### src/rtl/pivot_pingpong_ram_pkg.sv
// Shared definitions for the pivot ping-pong RAM: default geometry and the
// per-bank fill state.
package pivot_pingpong_ram_pkg;

  localparam int unsigned PP_WIDTH  = 16;  // bits per lane element
  localparam int unsigned PP_L      = 4;   // lanes per word
  localparam int unsigned PP_DEPTH  = 16;  // words per bank
  localparam int unsigned PP_ADDR_W = 4;   // log2(PP_DEPTH)

  typedef enum logic [1:0] {
    PB_FREE    = 2'd0,
    PB_FILLING = 2'd1,
    PB_FULL    = 2'd2
  } bank_state_t;

  // State a bank moves to when it accepts a write; the last word fills it.
  function automatic bank_state_t state_after_write(input logic last_word);
    return last_word ? PB_FULL : PB_FILLING;
  endfunction

endpackage

### src/rtl/pivot_pingpong_ram_if.sv
// Loader/reader bus of the pivot ping-pong RAM.
//   master: the side driving writes, read requests, inhibit and release
//   slave : the RAM itself
// Signals: wr_en/wr_data/wr_ready/overflow (fill side),
//          rd_avail/rd_en/rd_addr/rd_inhibit/rd_release/rd_data/rd_valid/rel_err
//          (read side).
interface pivot_pingpong_ram_if #(
  parameter int unsigned WIDTH  = 16,
  parameter int unsigned L      = 4,
  parameter int unsigned ADDR_W = 4
);

  logic                 wr_en;
  logic [L*WIDTH-1:0]   wr_data;
  logic                 wr_ready;
  logic                 overflow;
  logic                 rd_avail;
  logic                 rd_en;
  logic [ADDR_W-1:0]    rd_addr;
  logic                 rd_inhibit;
  logic                 rd_release;
  logic [L*WIDTH-1:0]   rd_data;
  logic                 rd_valid;
  logic                 rel_err;

  modport master (
    output wr_en, wr_data, rd_en, rd_addr, rd_inhibit, rd_release,
    input  wr_ready, overflow, rd_avail, rd_data, rd_valid, rel_err
  );

  modport slave (
    input  wr_en, wr_data, rd_en, rd_addr, rd_inhibit, rd_release,
    output wr_ready, overflow, rd_avail, rd_data, rd_valid, rel_err
  );

endinterface

### src/rtl/pivot_pingpong_ram_bank.sv
// pivot_bank: one bank of the ping-pong store. Simple dual-port RAM,
// DEPTH x (L*WIDTH), synchronous write, registered read address.
// Ports:
//   clk        clock
//   wr_en      write wr_data at wr_addr on this edge
//   wr_addr    write word address
//   wr_data    write word
//   rd_addr_en load rd_addr into the read-address register (low = hold)
//   rd_addr    read word address
//   rd_data    word at the registered read address
module pivot_bank #(
  parameter int unsigned WIDTH  = 16,
  parameter int unsigned L      = 4,
  parameter int unsigned DEPTH  = 16,
  parameter int unsigned ADDR_W = 4
) (
  input  logic                 clk,
  input  logic                 wr_en,
  input  logic [ADDR_W-1:0]    wr_addr,
  input  logic [L*WIDTH-1:0]   wr_data,
  input  logic                 rd_addr_en,
  input  logic [ADDR_W-1:0]    rd_addr,
  output logic [L*WIDTH-1:0]   rd_data
);

  logic [L*WIDTH-1:0] mem [DEPTH];
  logic [ADDR_W-1:0]  rd_addr_q;

  always_ff @(posedge clk) begin
    if (wr_en) mem[wr_addr] <= wr_data;
    if (rd_addr_en) rd_addr_q <= rd_addr;
  end

  assign rd_data = mem[rd_addr_q];

endmodule

### src/rtl/pivot_pingpong_ram.sv
// pivot_pingpong_ram: double-buffered pivot row/column store. The loader
// fills one bank while the PE array reads the other; banks swap roles as
// they fill and are released.
// Ports:
//   clk  clock (posedge)
//   rst  synchronous active-high reset
//   bus  slave side of pivot_pingpong_ram_if (write, read, inhibit, release,
//        status and sticky error flags)
// Parameter OUT_REG: 0 -> read latency 1, 1 -> extra output stage, latency 2.
module pivot_pingpong_ram
  import pivot_pingpong_ram_pkg::*;
#(
  parameter int unsigned WIDTH   = PP_WIDTH,
  parameter int unsigned L       = PP_L,
  parameter int unsigned DEPTH   = PP_DEPTH,
  parameter int unsigned ADDR_W  = PP_ADDR_W,
  parameter int unsigned OUT_REG = 0
) (
  input  logic                  clk,
  input  logic                  rst,
  pivot_pingpong_ram_if.slave   bus
);

  localparam int unsigned DW = L * WIDTH;

  bank_state_t        state [2];
  logic               wr_bank;
  logic               rd_bank;
  logic [ADDR_W-1:0]  wr_ptr;
  logic               overflow_q;
  logic               rel_err_q;

  logic               wr_ready;
  logic               rd_avail;
  logic               wr_fire;
  logic               wr_last;
  logic               rd_issue;
  logic               rel_fire;

  always_comb begin
    wr_ready = (state[wr_bank] != PB_FULL);
    rd_avail = (state[rd_bank] == PB_FULL);
    wr_fire  = bus.wr_en & wr_ready;
    wr_last  = wr_fire && (wr_ptr == ADDR_W'(DEPTH - 1));
    rd_issue = bus.rd_en & ~bus.rd_inhibit & rd_avail;
    rel_fire = bus.rd_release & rd_avail;
  end

  // A released bank is FULL and the fill bank never is, so the release and
  // write updates below always target different banks.
  always_ff @(posedge clk) begin
    if (rst) begin
      for (int unsigned b = 0; b < 2; b++) state[b] <= PB_FREE;
      wr_bank    <= 1'b0;
      rd_bank    <= 1'b0;
      wr_ptr     <= '0;
      overflow_q <= 1'b0;
      rel_err_q  <= 1'b0;
    end else begin
      for (int unsigned b = 0; b < 2; b++) begin
        if (rel_fire && (rd_bank == 1'(b)))
          state[b] <= PB_FREE;
        else if (wr_fire && (wr_bank == 1'(b)))
          state[b] <= state_after_write(wr_last);
      end
      if (wr_fire) begin
        wr_ptr <= wr_last ? '0 : wr_ptr + 1'b1;
        if (wr_last) wr_bank <= ~wr_bank;
      end
      if (rel_fire) rd_bank <= ~rd_bank;
      if (bus.wr_en && !wr_ready) overflow_q <= 1'b1;
      if (bus.rd_release && !rd_avail) rel_err_q <= 1'b1;
    end
  end

  // ---------------- banks ----------------
  logic [DW-1:0] bank_data [2];

  for (genvar g = 0; g < 2; g++) begin : g_bank
    pivot_bank #(
      .WIDTH  (WIDTH),
      .L      (L),
      .DEPTH  (DEPTH),
      .ADDR_W (ADDR_W)
    ) u_bank (
      .clk        (clk),
      .wr_en      (wr_fire && (wr_bank == 1'(g))),
      .wr_addr    (wr_ptr),
      .wr_data    (bus.wr_data),
      .rd_addr_en (~bus.rd_inhibit),
      .rd_addr    (bus.rd_addr),
      .rd_data    (bank_data[g])
    );
  end

  // ---------------- read pipeline ----------------
  // The bank select is captured together with the address so a read issued
  // just before a release still returns the old bank's word.
  logic          rd_sel_q;
  logic          valid1_q;
  logic [DW-1:0] data1;

  always_ff @(posedge clk) begin
    if (rst) begin
      rd_sel_q <= 1'b0;
      valid1_q <= 1'b0;
    end else if (!bus.rd_inhibit) begin
      rd_sel_q <= rd_bank;
      valid1_q <= rd_issue;
    end
  end

  assign data1 = rd_sel_q ? bank_data[1] : bank_data[0];

  if (OUT_REG != 0) begin : g_out_reg
    logic          valid2_q;
    logic [DW-1:0] data2_q;

    always_ff @(posedge clk) begin
      if (rst) begin
        valid2_q <= 1'b0;
        data2_q  <= '0;
      end else if (!bus.rd_inhibit) begin
        valid2_q <= valid1_q;
        data2_q  <= data1;
      end
    end

    assign bus.rd_valid = valid2_q;
    assign bus.rd_data  = data2_q;
  end else begin : g_no_out_reg
    assign bus.rd_valid = valid1_q;
    assign bus.rd_data  = data1;
  end

  assign bus.wr_ready = wr_ready;
  assign bus.rd_avail = rd_avail;
  assign bus.overflow = overflow_q;
  assign bus.rel_err  = rel_err_q;

endmodule

### src/flat_wrapper.sv
// flat-port wrapper written by rule: the top's interface ports become plain ports
module pivot_pingpong_ram_flat import pivot_pingpong_ram_pkg::*;
#(
  parameter int unsigned WIDTH   = PP_WIDTH,
  parameter int unsigned L       = PP_L,
  parameter int unsigned DEPTH   = PP_DEPTH,
  parameter int unsigned ADDR_W  = PP_ADDR_W,
  parameter int unsigned OUT_REG = 0
)
  (clk, rst, bus_wr_en, bus_wr_data, bus_rd_en, bus_rd_addr, bus_rd_inhibit, bus_rd_release, bus_wr_ready, bus_overflow, bus_rd_avail, bus_rd_data, bus_rd_valid, bus_rel_err);
  pivot_pingpong_ram_if #(.WIDTH(WIDTH), .L(L), .ADDR_W(ADDR_W)) bus_i ();
  input  logic clk;
  input  logic rst;
  input wire logic [$bits(bus_i.wr_en)-1:0] bus_wr_en;
  input wire logic [$bits(bus_i.wr_data)-1:0] bus_wr_data;
  input wire logic [$bits(bus_i.rd_en)-1:0] bus_rd_en;
  input wire logic [$bits(bus_i.rd_addr)-1:0] bus_rd_addr;
  input wire logic [$bits(bus_i.rd_inhibit)-1:0] bus_rd_inhibit;
  input wire logic [$bits(bus_i.rd_release)-1:0] bus_rd_release;
  output wire logic [$bits(bus_i.wr_ready)-1:0] bus_wr_ready;
  output wire logic [$bits(bus_i.overflow)-1:0] bus_overflow;
  output wire logic [$bits(bus_i.rd_avail)-1:0] bus_rd_avail;
  output wire logic [$bits(bus_i.rd_data)-1:0] bus_rd_data;
  output wire logic [$bits(bus_i.rd_valid)-1:0] bus_rd_valid;
  output wire logic [$bits(bus_i.rel_err)-1:0] bus_rel_err;
  assign bus_i.wr_en = bus_wr_en;
  assign bus_i.wr_data = bus_wr_data;
  assign bus_i.rd_en = bus_rd_en;
  assign bus_i.rd_addr = bus_rd_addr;
  assign bus_i.rd_inhibit = bus_rd_inhibit;
  assign bus_i.rd_release = bus_rd_release;
  assign bus_wr_ready = bus_i.wr_ready;
  assign bus_overflow = bus_i.overflow;
  assign bus_rd_avail = bus_i.rd_avail;
  assign bus_rd_data = bus_i.rd_data;
  assign bus_rd_valid = bus_i.rd_valid;
  assign bus_rel_err = bus_i.rel_err;
  pivot_pingpong_ram #(.WIDTH(WIDTH), .L(L), .DEPTH(DEPTH), .ADDR_W(ADDR_W), .OUT_REG(OUT_REG)) u_core (.clk(clk), .rst(rst), .bus(bus_i));
endmodule
### config.mk
export PLATFORM = asap7
export DESIGN_NAME = pivot_pingpong_ram_flat
export DESIGN_NICKNAME = d
export VERILOG_FILES = /design/src/rtl/pivot_pingpong_ram_pkg.sv /design/src/rtl/pivot_pingpong_ram_if.sv /design/src/rtl/pivot_pingpong_ram_bank.sv /design/src/rtl/pivot_pingpong_ram.sv /design/src/flat_wrapper.sv
export SDC_FILE = /design/constraint.sdc
export NUM_CORES = 2
export LEC_CHECK = 0
export BUFFER_PORTS_ARGS = -buffer_cell BUFx2_ASAP7_75t_R
export CORE_MARGIN = 1
export CORE_UTILIZATION = 45
export CORNER = TC
export CTS_CLUSTER_SIZE = 12
export DETAILED_ROUTE_END_ITERATION = 10
export GPL_TIMING_DRIVEN = 0
export HOLD_SLACK_MARGIN = 5.0
export PLACE_DENSITY_LB_ADDON = 0.1
export SYNTH_ARGS = -nofsm -noshare
export SYNTH_HDL_FRONTEND = slang
export SYNTH_SLANG_ARGS = --single-unit
### constraint.sdc
# times in ps, capacitances in fF
create_clock -name clk -period 310 [get_ports clk]
set_input_delay 31 -clock clk [delete_from_list [all_inputs] [get_ports clk]]
set_output_delay 31 -clock clk [all_outputs]
set_load 10 [all_outputs]
==> flow_summary.ini <==
[status]
status = finished, violations left
violations = negative setup slack

[final_layout]
final_common_cell = AO21x1
fill_cells = 15800
drive_gt1_share_pct = 31.19
multiInputGateArea_um2 = 672.4
finalNetCount = 11690
seq_area_um2 = 604.2
num_antenna_cells = 0
mostFrequentLayoutCells = 2299 x AO21x1, 2071 x DFFHQNx1, 1640 x NOR2x1, 979 x BUFx2, 783 x NAND2x1
areaGrowthSynthToFinish_pct = 12.50

[synthesis]
synth_comb_area_leader = compound AO/OA/AOI/OAI gates
syn_nets = 10910
synth-seq-cells = 2072
ys_seq_area_share_pct = 43.51
yosys-top-cells-area = DFFHQNx1 44%, AO21x1 15%, NOR2x1 10%
synth_compound_area_share_pct = 26.15
synth_warnings = 1
synth_area_leader_cell = DFFHQNx1
synth-async-reset-ratio_pct = 0
ys_types = 36
netlist_area_mm2 = 0.001389
synthCells = 10840
synth_xor_area_share_pct = 0.02310
synthAdderAreaFrac_pct = 0
synth_top_area_share_pct = 43.51
synth_top_flop_cell = DFFHQNx1
yosys.area_share.simple_pct = 22.13
syn_avg_cell_area_um2 = 0.1281

[setup_path]
cp-start-kind = register
reg2reg_slack_ps = -89
reg2reg_depth = 9
r2r_start = u_core.state[1][1]$_SDFFCE_PN0P_
r2r_end = u_core.g_bank[0].u_bank.mem[11][52]$_DFFE_PP_
end_kind = primary output
crit_arrival_ps = 592
crit_path_max_fanout = 10
path_class = register to primary output
crit_required_ps = 279

[route]
wl_per_cell_um = 6.008
dr.pass1.iters = 6
drcViolationCount = 0
num_vias = 125900
ant_nets = 0
drt_iter0_markers = 3387
routed_wl_mm = 73.57
via_per_inst = 10.28

[sta]
timing.setup.tns_ps = -109573
hold_viol_final = 0
slew_violations = 0
max_freq_ghz = 1.605
layout_setup_ws_ps = -312.9
setup_viol = 2118
clock_skew_ps = 19.42
slew_headroom_pct = 50.24
rsz0062_at_grt = true
fin_crit_sh_pct = 200.9
min_period_ps = 622.9
worstMarginPinSlew_ps = 159.2

[worst_hold_path]
whs_endpoint = u_core.g_bank[0].u_bank.mem[7][13]$_DFFE_PP_
worstHoldPathType = primary input to register
min_from = bus_wr_data[13]
hold-path-cell-count = 7

[floorplan]
start_util_pct = 45.20
die-area_mm2 = 0.003312
die_x_um = 57.55
die_height_um = 57.55
coreArea_mm2 = 0.003073
boundaryPins = 143
num_rows = 205

[global_routing]
grt_pass1_vias = 94580
grt.overflow.total = 0
grt_first_pass_wirelength_mm = 89.48
grt_start_max_net_pins = 14
grt.total_usage_pct = 25.42

[placed_design]
port_buffers = 140
gp_congestion = 0.7375
place_ws_ps = -275.8
dp_hpwl_mm = 51.57

[clock_tree]
cts_tree = done
clock-root-buffer = BUFx16f
clk_pin_slew_worst_paths_ps = 13
clockBufferDepth = 4
clock_latency_ps = 140
cts_made_buffers = 194
htreeDepth = 4
clkSinkCount = 2072

[job]
cap_violations = 0

[power_and_ir_drop]
power_density_mw_per_mm2 = 14710
p_leak_nw = 1569
max-vdd-ir-drop_uv = 8667
==> routing by layer <==
layer,wire length (µm),track usage [%]
M2,20990,49.94
M3,30750,45.83
M4,15690,18.65
M5,5835,12.01
M6,278,0.1439
M7,19,0.03834
==> cell usage after synthesis, types with 98 or more instances <==
cell      instances
OA21x2          310
NOR2x1         1641
AO21x1         2331
OR2x2           145
AND2x2          472
OR3x1           110
OR4x1           107
NAND2x1         788
INVx1           539
BUFx3           225
AND3x1          185
BUFx2           733
OA211x2         682
DFFHQNx1       2072
AOI21x1          98
AOI211x1        109
==> worst max-delay path, stage by stage, from the launching register on <==
cell      delay, ps
DFFHQNx2         59
BUFx6f           24
INVx4            19
BUFx6f           27
BUFx4f           42
BUFx4f           44
AO21x1           25
AND2x2           21
OAI22x1          16
OAI22x1          44
AOI211x1         46
BUFx6f           41
==> area by class of cell <==
class	instances	share of cell area (%)
clock buffer	198	5.417
clock inverter	9	0.1129
sequential	2072	38.67
tap	617	1.152
timing repair buffer	585	3.033
buffer	1071	7.040
inverter	544	1.531
multi-input combinational	7149	43.04
==> cell families after synthesis <==
group,Yosys count
compound gates,3669
xor+xnor,2
flops,2072
simple gates,3478
buf+inv,1616
==> worst max-delay path by stage <==
stage,cells after the start,from,slack [ps],end
final,11,register,-313,bus_rd_data[43]
after global routing,10,register,-306,bus_rd_data[49]
after CTS,11,register,-299,bus_rd_data[43]
after detailed placement,9,register,-276,bus_rd_data[43]
after global placement,9,register,-275,bus_rd_data[43]
after floorplan,8,register,-25,bus_rd_data[2]
==> registers in the layout, indices dropped and copies added (netlist names), named ones only <==
register,count
u_core.wr_ptr,4
u_core.state,4
u_core.rd_sel_q,1
u_core.bus.rel_err,1
u_core.g_bank.u_bank.rd_addr_q,4
u_core.bus.rd_valid,1
u_core.wr_bank,1
u_core.g_bank.u_bank.mem,2048
u_core.rd_bank,1
u_core.bus.overflow,1
==> power breakdown <==
group	total [W]	leakage [nW]	internal, W	switching [W]
logic	0.00434	983	0.00176	0.00257
clock network	0.00952	140	0.00622	0.00330
registers	0.00913	445	0.00879	0.000334
==> stage by stage <==
step / instances / utilization (%) / area [µm²] / power [W] / hold WS (ps)
final: 12250 / 50.85 / 1562 / 0.02298 / 25.10
after global routing: 12250 / 50.85 / 1562 / 0.02305 / 14.54
after CTS: 12230 / 50.66 / 1557 / 0.02260 / 5.036
after detailed placement: 11590 / 46.30 / 1423 / 0.01317 / 50.84
after global placement: 11590 / 46.30 / 1423 / 0.01316 / 49.96
after floorplan: 10840 / - / 1394 / 0.01193 / 37.42
==> repair_timing <==
| item | 4_1_cts | 5_1_grt |
|---|---|---|
| setup buffers | 35 | 15 |
| pin swaps | 40 | 33 |
| hold endpoints to repair | 2072 | 0 |
| setup endpoints to repair | 2119 | 2121 |
| hold buffers | 387 | 0 |
| gates resized for setup | 527 | 114 |
| cloned | 4 | 4 |
No activity file was read; power rests on OpenSTA's default activity.
